[src/rtl/multicycle_alu.sv]
// -----------------------------------------------------------------------------
// multicycle_alu
//
// Single-issue integer execution unit with a valid/ready request side and a
// valid/ready result side. Simple ALU ops and illegal codes finish one cycle
// after acceptance. Multiply/divide ops run a radix-2 shift-add / restoring
// divide loop for exactly XLEN cycles.
//
// Optional feature macro: MULTICYCLE_ALU_MDU_EN
//   defined   -> ops 16-23 (MUL..REMU) are implemented using the BUSY state
//   undefined -> no multiply/divide logic; ops 16-23 complete as illegal
//
// Ports
//   clk          rising-edge clock
//   rst          synchronous, active-high reset
//   in_valid     request present
//   in_ready     unit idle and able to accept a request
//   op           operation code (0-9 ALU, 16-23 MDU, others illegal)
//   a, b         operands
//   branch       request is a conditional-branch compare
//   branch_type  funct3 branch condition
//   out_valid    result available
//   out_ready    consumer takes the result
//   result       operation result
//   sel_branch   branch taken
//   illegal_op   accepted op code was illegal or compiled out
// -----------------------------------------------------------------------------
module multicycle_alu #(
  parameter int XLEN = 32,
  parameter int SHW  = $clog2(XLEN)
) (
  input  logic            clk,
  input  logic            rst,
  input  logic            in_valid,
  output logic            in_ready,
  input  logic [4:0]      op,
  input  logic [XLEN-1:0] a,
  input  logic [XLEN-1:0] b,
  input  logic            branch,
  input  logic [2:0]      branch_type,
  output logic            out_valid,
  input  logic            out_ready,
  output logic [XLEN-1:0] result,
  output logic            sel_branch,
  output logic            illegal_op
);

  localparam logic [4:0] OP_ADD  = 5'd0;
  localparam logic [4:0] OP_SUB  = 5'd1;
  localparam logic [4:0] OP_XOR  = 5'd2;
  localparam logic [4:0] OP_OR   = 5'd3;
  localparam logic [4:0] OP_AND  = 5'd4;
  localparam logic [4:0] OP_SLL  = 5'd5;
  localparam logic [4:0] OP_SRL  = 5'd6;
  localparam logic [4:0] OP_SRA  = 5'd7;
  localparam logic [4:0] OP_SLT  = 5'd8;
  localparam logic [4:0] OP_SLTU = 5'd9;

`ifdef MULTICYCLE_ALU_MDU_EN
  typedef enum logic [1:0] {IDLE, BUSY, DONE} state_e;
`else
  typedef enum logic [1:0] {IDLE, DONE} state_e;
`endif

  state_e state_q, state_d;

  logic            accept;
  logic [XLEN-1:0] result_q;
  logic            sel_q;
  logic            illegal_q;

  // Outputs are gated by rst so they read as zero for the whole reset
  // window, including the first cycle before the state register is cleared.
  assign in_ready   = (state_q == IDLE) && !rst;
  assign out_valid  = (state_q == DONE) && !rst;
  assign result     = rst ? '0 : result_q;
  assign sel_branch = sel_q && !rst;
  assign illegal_op = illegal_q && !rst;

  assign accept = in_valid && in_ready;

  // ---------------------------------------------------------------------------
  // Single-cycle ALU and branch compare, evaluated on the request operands
  // ---------------------------------------------------------------------------
  logic [SHW-1:0]  shamt;
  logic            lt_s, lt_u, eq;
  logic [XLEN-1:0] alu_res;
  logic            alu_illegal;
  logic            take;
  logic            sel_next;

  assign shamt = b[SHW-1:0];
  assign lt_s  = $signed(a) < $signed(b);
  assign lt_u  = a < b;
  assign eq    = a == b;

  // NOTE: every signal written in an always_comb gets a default first, so no
  // path through the case leaves it unassigned and no latch is inferred.
  always_comb begin
    alu_res     = '0;
    alu_illegal = 1'b0;
    case (op)
      OP_ADD:  alu_res = a + b;
      OP_SUB:  alu_res = a - b;
      OP_XOR:  alu_res = a ^ b;
      OP_OR:   alu_res = a | b;
      OP_AND:  alu_res = a & b;
      OP_SLL:  alu_res = a << shamt;
      OP_SRL:  alu_res = a >> shamt;
      OP_SRA:  alu_res = $signed(a) >>> shamt;
      OP_SLT:  alu_res = {{(XLEN-1){1'b0}}, lt_s};
      OP_SLTU: alu_res = {{(XLEN-1){1'b0}}, lt_u};
      default: alu_illegal = 1'b1;
    endcase
  end

  // funct3 010/011 are not branch conditions and never take.
  always_comb begin
    take = 1'b0;
    case (branch_type)
      3'b000:  take = eq;
      3'b001:  take = !eq;
      3'b100:  take = lt_s;
      3'b101:  take = !lt_s;
      3'b110:  take = lt_u;
      3'b111:  take = !lt_u;
      default: take = 1'b0;
    endcase
  end

  assign sel_next = branch && take;

`ifdef MULTICYCLE_ALU_MDU_EN
  // ---------------------------------------------------------------------------
  // Multiply/divide iteration. Both loops work on operand magnitudes and fix
  // the sign afterwards. acc holds {high, low}: for multiply the partial
  // product shifts in from the top while the multiplier drains from the
  // bottom; for divide it is {remainder, dividend/quotient}.
  // ---------------------------------------------------------------------------
  localparam logic [SHW-1:0] CNT_LAST = SHW'(XLEN - 1);

  logic              is_mdu;
  logic              a_signed, b_signed, a_neg, b_neg;
  logic [XLEN-1:0]   a_mag, b_mag;
  logic [2:0]        fn_q;
  logic              a_neg_q, b_neg_q, b_zero_q;
  logic [XLEN-1:0]   a_q, opnd_q;
  logic [SHW-1:0]    cnt_q;
  logic [2*XLEN-1:0] acc_q, acc_next, prod;
  logic [XLEN:0]     mul_sum, div_shift;
  logic              div_ge;
  logic [XLEN-1:0]   quot, rem, mdu_res;

  assign is_mdu = (op[4:3] == 2'b10);

  // fn: 0 MUL, 1 MULH, 2 MULHSU, 3 MULHU, 4 DIV, 5 DIVU, 6 REM, 7 REMU
  assign a_signed = (op[2:0] == 3'd1) || (op[2:0] == 3'd2) ||
                    (op[2:0] == 3'd4) || (op[2:0] == 3'd6);
  assign b_signed = (op[2:0] == 3'd1) || (op[2:0] == 3'd4) ||
                    (op[2:0] == 3'd6);
  assign a_neg    = a_signed && a[XLEN-1];
  assign b_neg    = b_signed && b[XLEN-1];
  assign a_mag    = a_neg ? -a : a;
  assign b_mag    = b_neg ? -b : b;

  // NOTE: pure datapath registers carry no reset; they are always loaded on
  // acceptance before anything reads them, so clearing them buys nothing.
  always_ff @(posedge clk) begin
    if (accept && is_mdu) begin
      fn_q     <= op[2:0];
      a_q      <= a;
      a_neg_q  <= a_neg;
      b_neg_q  <= b_neg;
      b_zero_q <= (b == '0);
      acc_q    <= {{XLEN{1'b0}}, a_mag};
      opnd_q   <= b_mag;
      cnt_q    <= '0;
    end else if (state_q == BUSY) begin
      acc_q <= acc_next;
      cnt_q <= cnt_q + SHW'(1);
    end
  end

  always_comb begin
    mul_sum   = {1'b0, acc_q[2*XLEN-1:XLEN]} + (acc_q[0] ? {1'b0, opnd_q} : '0);
    div_shift = {acc_q[2*XLEN-1:XLEN], acc_q[XLEN-1]};
    div_ge    = div_shift >= {1'b0, opnd_q};
    acc_next  = {mul_sum, acc_q[XLEN-1:1]};
    if (fn_q[2]) begin
      // Restoring step: subtract only when it does not go negative.
      acc_next[2*XLEN-1:XLEN] = div_ge ? XLEN'(div_shift - {1'b0, opnd_q})
                                       : div_shift[XLEN-1:0];
      acc_next[XLEN-1:0]      = {acc_q[XLEN-2:0], div_ge};
    end
  end

  // Final result is taken from acc_next so the last iteration and the
  // write-back share one edge.
  always_comb begin
    mdu_res = '0;
    prod    = (a_neg_q ^ b_neg_q) ? -acc_next : acc_next;
    quot    = acc_next[XLEN-1:0];
    rem     = acc_next[2*XLEN-1:XLEN];
    case (fn_q)
      3'd0:                 mdu_res = prod[XLEN-1:0];
      3'd1, 3'd2, 3'd3:     mdu_res = prod[2*XLEN-1:XLEN];
      3'd4, 3'd5:           mdu_res = b_zero_q ? '1
                                    : ((a_neg_q ^ b_neg_q) ? -quot : quot);
      default:              mdu_res = b_zero_q ? a_q : (a_neg_q ? -rem : rem);
    endcase
  end
`endif

  // ---------------------------------------------------------------------------
  // Control FSM
  // ---------------------------------------------------------------------------
  // NOTE: sequential state uses non-blocking assignments so every register
  // samples its inputs from before the edge, independent of block order.
  always_ff @(posedge clk) begin
    if (rst) state_q <= IDLE;
    else     state_q <= state_d;
  end

  always_comb begin
    state_d = state_q;
    case (state_q)
      IDLE: begin
        if (accept) begin
`ifdef MULTICYCLE_ALU_MDU_EN
          state_d = is_mdu ? BUSY : DONE;
`else
          state_d = DONE;
`endif
        end
      end
`ifdef MULTICYCLE_ALU_MDU_EN
      BUSY:    if (cnt_q == CNT_LAST) state_d = DONE;
`endif
      DONE:    if (out_ready) state_d = IDLE;
      default: state_d = IDLE;
    endcase
  end

  // Result registers only change on acceptance or MDU completion, so they
  // hold steady through DONE under backpressure.
  always_ff @(posedge clk) begin
    if (rst) begin
      result_q  <= '0;
      sel_q     <= 1'b0;
      illegal_q <= 1'b0;
    end else if (accept) begin
      sel_q     <= sel_next;
      result_q  <= alu_res;
      illegal_q <= alu_illegal;
`ifdef MULTICYCLE_ALU_MDU_EN
      if (is_mdu) illegal_q <= 1'b0;
`endif
    end
`ifdef MULTICYCLE_ALU_MDU_EN
    else if (state_q == BUSY && cnt_q == CNT_LAST) begin
      result_q <= mdu_res;
    end
`endif
  end

endmodule

[config.mk]
export PLATFORM = asap7
export DESIGN_NAME = multicycle_alu
export DESIGN_NICKNAME = d
export VERILOG_FILES = /design/src/rtl/multicycle_alu.sv
export SDC_FILE = /design/constraint.sdc
export NUM_CORES = 1
export LEC_CHECK = 0
export ABC_AREA = 0
export CORE_MARGIN = 1
export CORE_UTILIZATION = 50
export CORNER = WC
export DETAILED_ROUTE_END_ITERATION = 6
export DONT_BUFFER_PORTS = 1
export PLACE_DENSITY = 0.72
export SYNTH_ARGS = -nofsm -noshare
export SYNTH_HDL_FRONTEND = slang
export SYNTH_SLANG_ARGS = --single-unit
export TNS_END_PERCENT = 1
[constraint.sdc]
# times in ps, capacitances in fF
create_clock -name clk -period 1110 [get_ports clk]
set_clock_uncertainty 5 [all_clocks]
set_input_delay 166.5 -clock clk [delete_from_list [all_inputs] [get_ports clk]]
set_output_delay 166.5 -clock clk [all_outputs]
set_load 0.5 [all_outputs]
==> run summary, run 1 <==
Setup crit end kind = flip-flop
FILL cells = 1729
H-tree depth = 2
# DRC = 0
critical path type = in2reg
post-CTS repair timing setup buffer count = 0
antenna viol nets, final = 0
Starting Density = 50.8%
worst vdd ir = 0.486 mV
Max clock buf depth = 2
DRT Wirelength = 4970 um
Power Dens Cells = 1110 mW/mm^2
Post-CTS Resized = 0
Least-Margin Pin Slew = 284 ps
Mapped Nets = 1655
final worst-path cycle share = 76.5%
Clock Sinks = 35
Avg WL per Cell = 3.12 um
sequential fraction of the synthesis area = 6.25%
Total Routing Usage GR = 14.1%
Power, Total = 0.176 mW
Area Overhead vs Synth = -2.70%
Hold-fix buffers, CTS = 0
M3 wire length = 2280 um
Worst-path clk slew = 31 ps
Yosys cell types = 40
max-slew violations = 0
Crit path largest cell delay = 78 ps
# port buffers = 0
final hold viol count = 0
Yosys top cell area share = 12.1%
worst hold path class = in2reg
die height = 20.1 um
Num CTS Buffers = 5
dominant cell type by area after synthesis = AO21x1
placed cell areas = 158 sq um
First-pass DRT Iterations = 4
Die Area = 403 sq um
Crit-path slowest cell = FAx1
leak pwr = 1800 nW
synthesized area = 163 sq um
Final min period = 850 ps
Max Clk Rate = 1.18 GHz
I/O pins = 113
gpl congestion = 0.715
CP Launch Type = input port
WP data required = 1179 ps
vias per inst = 9.40
Final Setup Violations = 0
Worst-Skew Late Latency = 78 ps
status = completed
unrepaired setup endpoints after global routing = false
crit-path cells = INVx2 -> OA211x2 -> OA31x2 -> OA211x2 -> OR3x1 -> AOI21x1 -> OAI21x1 -> OR2x2 -> AND4x1 -> NOR2x1 -> FAx1 -> AO221x1 -> OR2x2 -> AO21x1 -> OA21x2
vias in the first global route = 12.5k
register bit total from synthesis = 35
critical path's top delay family = compound AO/OA/AOI/OAI gates
worst path bufs/invs = 1
Max Cap Viol = 0
WL M2 = 1620 um
critical path peak fanout = 83
net count reported at finish = 1539
setup TNS = 0 ps
Die X = 20.1 um
cell area after layout = 159 sq um
Avg Inst Size Synth = 0.104 sq um
share of cells above drive strength 1 = 42.1%
Site Rows = 66
CTS root buf = BUFx4
Initial DRC Count = 548
Synth area leaders = AO21x1 12%, AND2x2 9.9%, OA211x2 8.7%
Slew headroom = 11.3%
multi-input logic area = 139 sq um
Synth Flop Type = DFFHQNx1
CP arrival = 919 ps
global-route wire length before repair = 7160 um
largest net degree at the start of global routing = 118
Post-synth ARST share = 0%
GRT overflow = 0
DP HPWL = 3910 um
CTS tree = built
Synth Warn # = 1
Post-Synthesis Cells = 1575
Ant. Diodes = 0
vias = 15.0k
core area = 321 sq um
sequential standard cell area = 10.2 sq um
wire length on M4 = 947 um
==> metrics by stage <==
stage               worst slack [ps]  cells  utilization, %  hold slack (ps)
detailed placement               221   1584            49.2              103
CTS                              306   1592            49.4             92.6
global placement                 223   1584            49.2              102
floorplan                        267   1575               -              100
global route                     245   1592            49.4             90.2
finish                           260   1592            49.4             95.1
==> logic make-up (layout without fill, tap and decap cells) <==
family          count (synthesis)  after routing  synth area share, %
xor+xnor                       76             76                 7.48
simple gates                  560            560                 30.5
compound gates                611            611                 41.8
buf+inv                       229            114                 8.64
flops                          35             35                 6.25
fa+ha+maj                      64             64                 5.28
==> cell usage in the layout, fill, tap and decap left out, drive strengths merged, types with 35 or more instances in the layout <==
| cell type | netlist | final |
|---|---|---|
| MAJ | 61 | 61 |
| OR3 | 51 | 51 |
| AND3 | 47 | 47 |
| DFFHQN | 35 | 35 |
| INV | 96 | 96 |
| NAND2 | 82 | 82 |
| NOR2 | 124 | 124 |
| AND2 | 185 | 185 |
| AOI211 | 37 | 37 |
| AO21 | 226 | 226 |
| XNOR2 | 54 | 54 |
| AOI21 | 41 | 41 |
| OA21 | 93 | 93 |
| OA211 | 122 | 122 |
==> cell usage after synthesis, types with 12 or more instances <==
| cell | n |
|---|---|
| OAI21x1 | 21 |
| NOR2x1 | 124 |
| OA211x2 | 122 |
| XOR2x2 | 22 |
| AOI211x1 | 37 |
| OA22x2 | 12 |
| OA21x2 | 93 |
| DFFHQNx1 | 35 |
| OR2x2 | 32 |
| AND3x1 | 47 |
| AND4x1 | 13 |
| AND2x2 | 185 |
| NAND2x1 | 82 |
| AO21x1 | 226 |
| BUFx2 | 131 |
| OR4x1 | 19 |
| OR3x1 | 51 |
| AOI21x1 | 41 |
| INVx1 | 96 |
| XNOR2x2 | 52 |
| AO221x1 | 31 |
| MAJx2 | 61 |
==> registers in the layout, indices dropped and copies added, names as in the netlist <==
signal and count:
state_q 1, result_q 32, sel_q 1, illegal_q 1
==> layout make-up <==
cell class	count	share of cell area, %
clock buffer	8	0.514
inverter	96	2.67
multi-input combinational	1311	87.5
sequential	35	6.43
tap	132	2.42
timing repair buffer	10	0.496
==> final timing paths <==
path | startpoint | to | slack [ps] | cells after the start
hold / removal | out_ready | state_q[0] | 95 | 2
hold reg to reg | result_q[5] | result_q[5] | 103 | 3
setup reg to reg | state_q[0] | result_q[29] | 431 | 10
setup / recovery | b[2] | result_q[31] | 260 | 15
==> where the power goes <==
group,internal [mW],switching (mW),leakage [nW]
registers,0.0338,0.00131,100
logic,0.0620,0.0585,1690
clock network,0.00958,0.00929,13.0
total,0.105,0.0691,1800
==> per-layer routing <==
| layer | track usage (%) | part of all wire, % |
|---|---|---|
| M7 | 0 | 0 |
| M6 | 0 | 0 |
| M5 | 2.09 | 2.4 |
| M4 | 7.45 | 19 |
| M3 | 27.5 | 46 |
| M2 | 31.6 | 33 |
No activity file was read; power rests on OpenSTA's default activity.
==> inputs of run 2 (changes only) <==
- PLACE_DENSITY: 0.72 -> 0.74
- clock period: 1110 -> 690 ps (I/O delays scaled with it)
==> run 2 against run 1 <==
  * Wire length increased by 0.95%
  * Die area unchanged
  * Via count grew 2.0%
  * Total power up 65%
  * Sequential share of layout area is 0.18 points lower
  * Worst hold slack worse by 63 ps
  * Flip-flop and latch count unchanged
  * Non-clock buffer count is 61 higher
  * Global-route usage increased by 0.18 points
  * Final cell count rose by 3.8%
  * Combinational power grew 66%
  * Register-to-register slack got worse by 260 ps
  * Largest cell class unchanged
==> run summary, run 2 (same netlist as run 1, synthesis figures left out) <==
status = completed (unchanged)
WP data required = 741 ps (was 1179 ps)
Hold-fix buffers, CTS = 0 (unchanged)
Worst-Skew Late Latency = 78 ps (about the same)
Worst Hold Path Cells = 2 (unchanged)
antenna viol nets, final = 0 (unchanged)
unrepaired setup endpoints after global routing = false (unchanged)
reg2reg end = result_q[24] (was result_q[29])
cell area after layout = 163 sq um (was 159 sq um)
Worst-path clk slew = 31 ps (about the same)
die height = 20.1 um (unchanged)
Clock Sinks = 35 (unchanged)
Die X = 20.1 um (unchanged)
Area Overhead vs Synth = 0.152% (was -2.70%)
placed cell areas = 163 sq um (was 158 sq um)
vias in the first global route = 12.7k (was 12.5k)
most frequent cells in the layout = 226 x AO21x1, 185 x AND2x2, 124 x NOR2x1 (unchanged)
R2R depth = 8 (was 10)
post-CTS repair timing setup buffer count = 0 (unchanged)
DRT Wirelength = 5010 um (was 4970 um)
largest net degree at the start of global routing = 118 (unchanged)
vias per inst = 9.23 (was 9.40)
Power, Total = 0.291 mW (was 0.176 mW)
Crit path top cell by count = OA211x2
Starting Density = 50.8% (unchanged)
CTS root buf = BUFx4 (unchanged)
commonest non-fill, non-tap cell in the layout = AO21x1 (unchanged)
Crit path largest cell delay = 59 ps (was 78 ps)
Slew headroom = 27.7% (was 11.3%)
crit-path cells = XNOR2x1 -> OA211x2 -> OA31x2 -> OA211x2 -> OR3x1 -> AOI21x1 -> OAI21x1 -> OR2x2 -> AND4x1 -> NOR2x1 -> FAx1 -> OR3x1 -> INVx1 -> OR4x1 -> INVx1 -> OA211x2 -> AOI21x1 (was INVx2 -> OA211x2 -> OA31x2 -> OA211x2 -> OR3x1 -> AOI21x1 -> OAI21x1 -> OR2x2 -> AND4x1 -> NOR2x1 -> FAx1 -> AO221x1 -> OR2x2 -> AO21x1 -> OA21x2)
max-slew violations = 0 (unchanged)
Total Routing Usage GR = 14.3% (was 14.1%)
Max Cap Viol = 0 (unchanged)
core area = 321 sq um (unchanged)
critical path type = in2reg (unchanged)
Num CTS Buffers = 5 (unchanged)
R2R setup slack = 168 ps (was 431 ps)
share of cells above drive strength 1 = 44.4% (was 42.1%)
Setup crit end kind = flip-flop (unchanged)
leak pwr = 1880 nW (was 1800 nW)
Ant. Diodes = 0 (unchanged)
Power Dens Cells = 1780 mW/mm^2 (was 1110 mW/mm^2)
Site Rows = 66 (unchanged)
Least-Margin Pin Slew = 231 ps (was 284 ps)
Final Setup Violations = 0 (unchanged)
GRT overflow = 0 (unchanged)
CP Launch Type = input port (unchanged)
Avg WL per Cell = 3.03 um (was 3.12 um)
wire length on M4 = 1040 um (was 947 um)
Worst Setup SP = b[3] (was b[2])
max reg flops = 32 (unchanged)
worst hold path class = in2reg (unchanged)
final hold viol count = 0 (unchanged)
# port buffers = 0 (unchanged)
worst vdd ir = 0.852 mV (was 0.486 mV)
CP arrival = 726 ps (was 919 ps)
vias = 15.3k (was 15.0k)
Die Area = 403 sq um (unchanged)
FF-to-FF Start = state_q[0] (unchanged)
global-route wire length before repair = 7260 um (was 7160 um)
Initial DRC Count = 611 (was 548)
sink of the worst hold path = state_q[0] (unchanged)
net count reported at finish = 1600 (was 1539)
min-delay src = out_ready (unchanged)
Final min period = 675 ps
DP HPWL = 4010 um (was 3910 um)
Max Clk Rate = 1.48 GHz
Reg with most FFs = result_q (unchanged)
gpl congestion = 0.726 (was 0.715)
First-pass DRT Iterations = 5 (was 4)
critical path peak fanout = 74 (was 83)
final worst-path cycle share = 97.8%
WL M2 = 1540 um (was 1620 um)
M3 wire length = 2310 um (was 2280 um)
# DRC = 0 (unchanged)
I/O pins = 113 (unchanged)
Post-CTS Resized = 0 (unchanged)
CTS tree = built (unchanged)
Crit-path slowest cell = OA211x2 (was FAx1)
Max clock buf depth = 2 (unchanged)
H-tree depth = 2 (unchanged)
[run 2: cell types whose count changed in the layout (fill, tap and decap cells not counted), sizes merged]
cell and delta:
BUF +61
[run 2: metrics by stage]
stage / setup TNS [ps] / std cells / hold slack [ps] / worst slack [ps] / utilization (%)
floorplan: -567 / 1575 / 100 / -85.0 / -
global placement: -128 / 1645 / 103 / -51.5 / 50.6
detailed placement: -159 / 1645 / 103 / -58.5 / 50.6
CTS: 0 / 1653 / 30.5 / 28.6 / 50.9
global route: 0 / 1653 / 27.5 / 11.8 / 50.9
finish: 0 / 1653 / 32.5 / 15.2 / 50.9
[run 2: layout make-up]
| cell class | count | area [sq um] |
|---|---|---|
| clock buffer | 8 | 0.860 |
| fill | 1746 | 158 |
| inverter | 96 | 4.24 |
| multi-input combinational | 1311 | 139 |
| sequential | 35 | 10.2 |
| tap | 132 | 3.85 |
| timing repair buffer | 71 | 5.39 |
[run 2: how the worst max path moves through the flow]
stage,endpoint,slack [ps]
6_report,result_q[0],15
5_1_grt,result_q[0],12
4_1_cts,result_q[0],29
3_5_place_dp,result_q[0],-58
3_3_place_gp,result_q[0],-51
2_1_floorplan,result_q[0],-85
[run 2: routing by layer]
layer,global-route usage (%),vias to the layer above,part of all wire (%)
M1,-,5505,-
M2,31.7,7998,31
M3,27.8,1593,46
M4,7.90,157,21
M5,2.19,6,2.6
M6,0,0,0.040
M7,0,-,0
[run 2: power breakdown]
part	leakage (nW)	internal (mW)	switching (mW)	total, mW
sequential	100	0.0543	0.00211	0.0566
combinational	1770	0.105	0.0959	0.202
clock	14.4	0.0171	0.0147	0.0318
total	1880	0.176	0.113	0.291
[run 2: critical path: cells and delay by family]
kind / cells / cell delay, ps
and+or+nand+nor: 6 / 225
AOI/OAI and AO/OA: 7 / 289
xor gates and xnor gates: 1 / 34
adders and majority gates: 1 / 38
buffers and inverters: 2 / 26
==> inputs of run 3 (changes only) <==
- CORE_ASPECT_RATIO: default -> 0.6
- SKIP_CTS_REPAIR_TIMING: default -> 1
==> run 3 against run 2 <==
  * The run now ends with negative setup slack unresolved
  * Critical endpoint unchanged
  * Via count rose by 5.4%
  * First-iteration DRC count rose by 5.9%
  * Maximum frequency fell by 8.2%
  * Highest routed layer is now M7
  * Largest power group unchanged
  * Wire length rose by 6.8%
  * Critical path type unchanged
  * Global-route usage grew 0.84 points
==> run summary, run 3 (same netlist as run 1, synthesis figures left out) <==
status = complete, but fails checks (was completed)
failing checks = negative setup slack
final worst slack = -45.1 ps (was 15.2 ps)
vias = 16.1k (was 15.3k)
Initial DRC Count = 647 (was 611)
Site Rows = 51 (was 66)
net count reported at finish = 1623 (was 1600)
Num CTS Buffers = 5 (unchanged)
FILL cells = 1735 (was 1746)
commonest non-fill, non-tap cell in the layout = AO21x1 (unchanged)
worst hold path class = in2reg (unchanged)
Starting Density = 50.9% (was 50.8%)
DP HPWL = 4290 um (was 4010 um)
Die X = 25.3 um (was 20.1 um)
final hold viol count = 0 (unchanged)
Max clock buf depth = 2 (unchanged)
die height = 16.0 um (was 20.1 um)
largest net degree at the start of global routing = 118 (unchanged)
leak pwr = 1930 nW (was 1880 nW)
global-route wire length before repair = 7700 um (was 7260 um)
WP data required = 733 ps (was 741 ps)
GRT overflow = 0 (unchanged)
I/O pins = 113 (unchanged)
antenna viol nets, final = 0 (unchanged)
Worst-path clk slew = 25 ps (was 31 ps)
Max Clk Rate = 1.36 GHz (was 1.48 GHz)
Max Cap Viol = 0 (unchanged)
Power Dens Cells = 1880 mW/mm^2 (was 1780 mW/mm^2)
unrepaired setup endpoints after global routing = true (was false)
# port buffers = 0 (unchanged)
H-tree depth = 2 (unchanged)
DRT Wirelength = 5350 um (was 5010 um)
core area = 320 sq um (was 321 sq um)
max reg flops = 32 (unchanged)
share of cells above drive strength 1 = 45.3% (was 44.4%)
Reg with most FFs = result_q (unchanged)
R2R depth = 9 (was 8)
worst hold slack = 39.5 ps (was 32.5 ps)
CP Launch Type = input port (unchanged)
First-pass DRT Iterations = 4 (was 5)
CP arrival = 778 ps (was 726 ps)
final worst-path cycle share = 107% (was 97.8%)
vias per inst = 9.77 (was 9.23)
Least-Margin Pin Slew = 273 ps (was 231 ps)
setup TNS = -202 ps (was 0 ps)
Final Setup Violations = 12 (was 0)
CTS tree = built (unchanged)
Clock Sinks = 35 (unchanged)
max-slew violations = 0 (unchanged)
# DRC = 0 (unchanged)
gpl congestion = 0.700 (was 0.726)
critical path type = in2reg (unchanged)
vias in the first global route = 13.1k (was 12.7k)
Ant. Diodes = 0 (unchanged)
Worst-Skew Late Latency = 71 ps (was 78 ps)
Area Overhead vs Synth = 1.00% (was 0.152%)
Avg WL per Cell = 3.25 um (was 3.03 um)
Total Routing Usage GR = 15.1% (was 14.3%)
worst vdd ir = 0.830 mV (was 0.852 mV)
Slew headroom = 14.7% (was 27.7%)
critical path peak fanout = 117 (was 74)
Worst Hold Path Cells = 2 (unchanged)
Final min period = 735 ps (was 675 ps)
most frequent cells in the layout = 226 x AO21x1, 185 x AND2x2, 124 x NOR2x1 (unchanged)
Die Area = 405 sq um (was 403 sq um)
Setup crit end kind = flip-flop (unchanged)
Final Core Density = 51.4% (was 50.9%)
CTS root buf = BUFx8 (was BUFx4)
run 3: changes by cell type in the layout (fill, tap and decap cells not counted), sizes merged:
cell	change
INV	+2
BUF	+21
run 3: worst paths after layout:
kind	startpoint	to	slack [ps]
max	b[0]	result_q[0]	-45
min	out_ready	state_q[0]	39
max reg2reg	state_q[0]	result_q[27]	170
min reg2reg	result_q[22]	result_q[22]	104
run 3: per-stage QoR:
step | instance area (sq um) | total power, mW | setup WS (ps) | std cells
finish | 165 | 0.309 | -45.1 | 1646
CTS | 165 | 0.304 | -5.38 | 1646
global route | 165 | 0.315 | -31.9 | 1646
detailed placement | 164 | 0.259 | -84.7 | 1638
floorplan | 163 | 0.247 | -85.0 | 1575
global placement | 164 | 0.258 | -78.7 | 1638
run 3: area by class of cell:
type                            instances  area [sq um]  area share, %
Clock buffer                            6          1.08          0.654
Clock inverter                          2         0.175          0.106
Inverter                               96          4.30           2.61
Multi-Input combinational cell       1311           139           84.3
Sequential cell                        35          10.2           6.19
Tap cell                              102          2.97           1.80
Timing Repair Buffer                   94          7.20           4.37
run 3: worst max-delay path, cell delays in order:
cell and delay (ps):
INVx5 31, OA21x2 47, OA31x2 40, OA211x2 50, OR3x1 55, AOI21x1 36, OAI21x1 24, OR2x2 40
AND4x1 27, NOR2x1 23, FAx1 40, OR3x1 53, INVx1 15, OR4x1 24, INVx1 11, OA211x2 53
AOI21x1 19
run 3: per-layer routing:
layer	wire length [um]	global-route usage [%]	part of all wire, %
M7	1	0	0.019
M6	7	0	0.13
M5	166	2.79	3.1
M4	1290	9.76	24
M3	2180	25.4	41
M2	1710	36.5	32
run 3: report_power, final:
part / switching [mW] / internal, mW / total [mW]
clock: 0.0200 / 0.0252 / 0.0452
combinational: 0.0983 / 0.107 / 0.207
sequential: 0.00216 / 0.0545 / 0.0568
total: 0.120 / 0.187 / 0.309
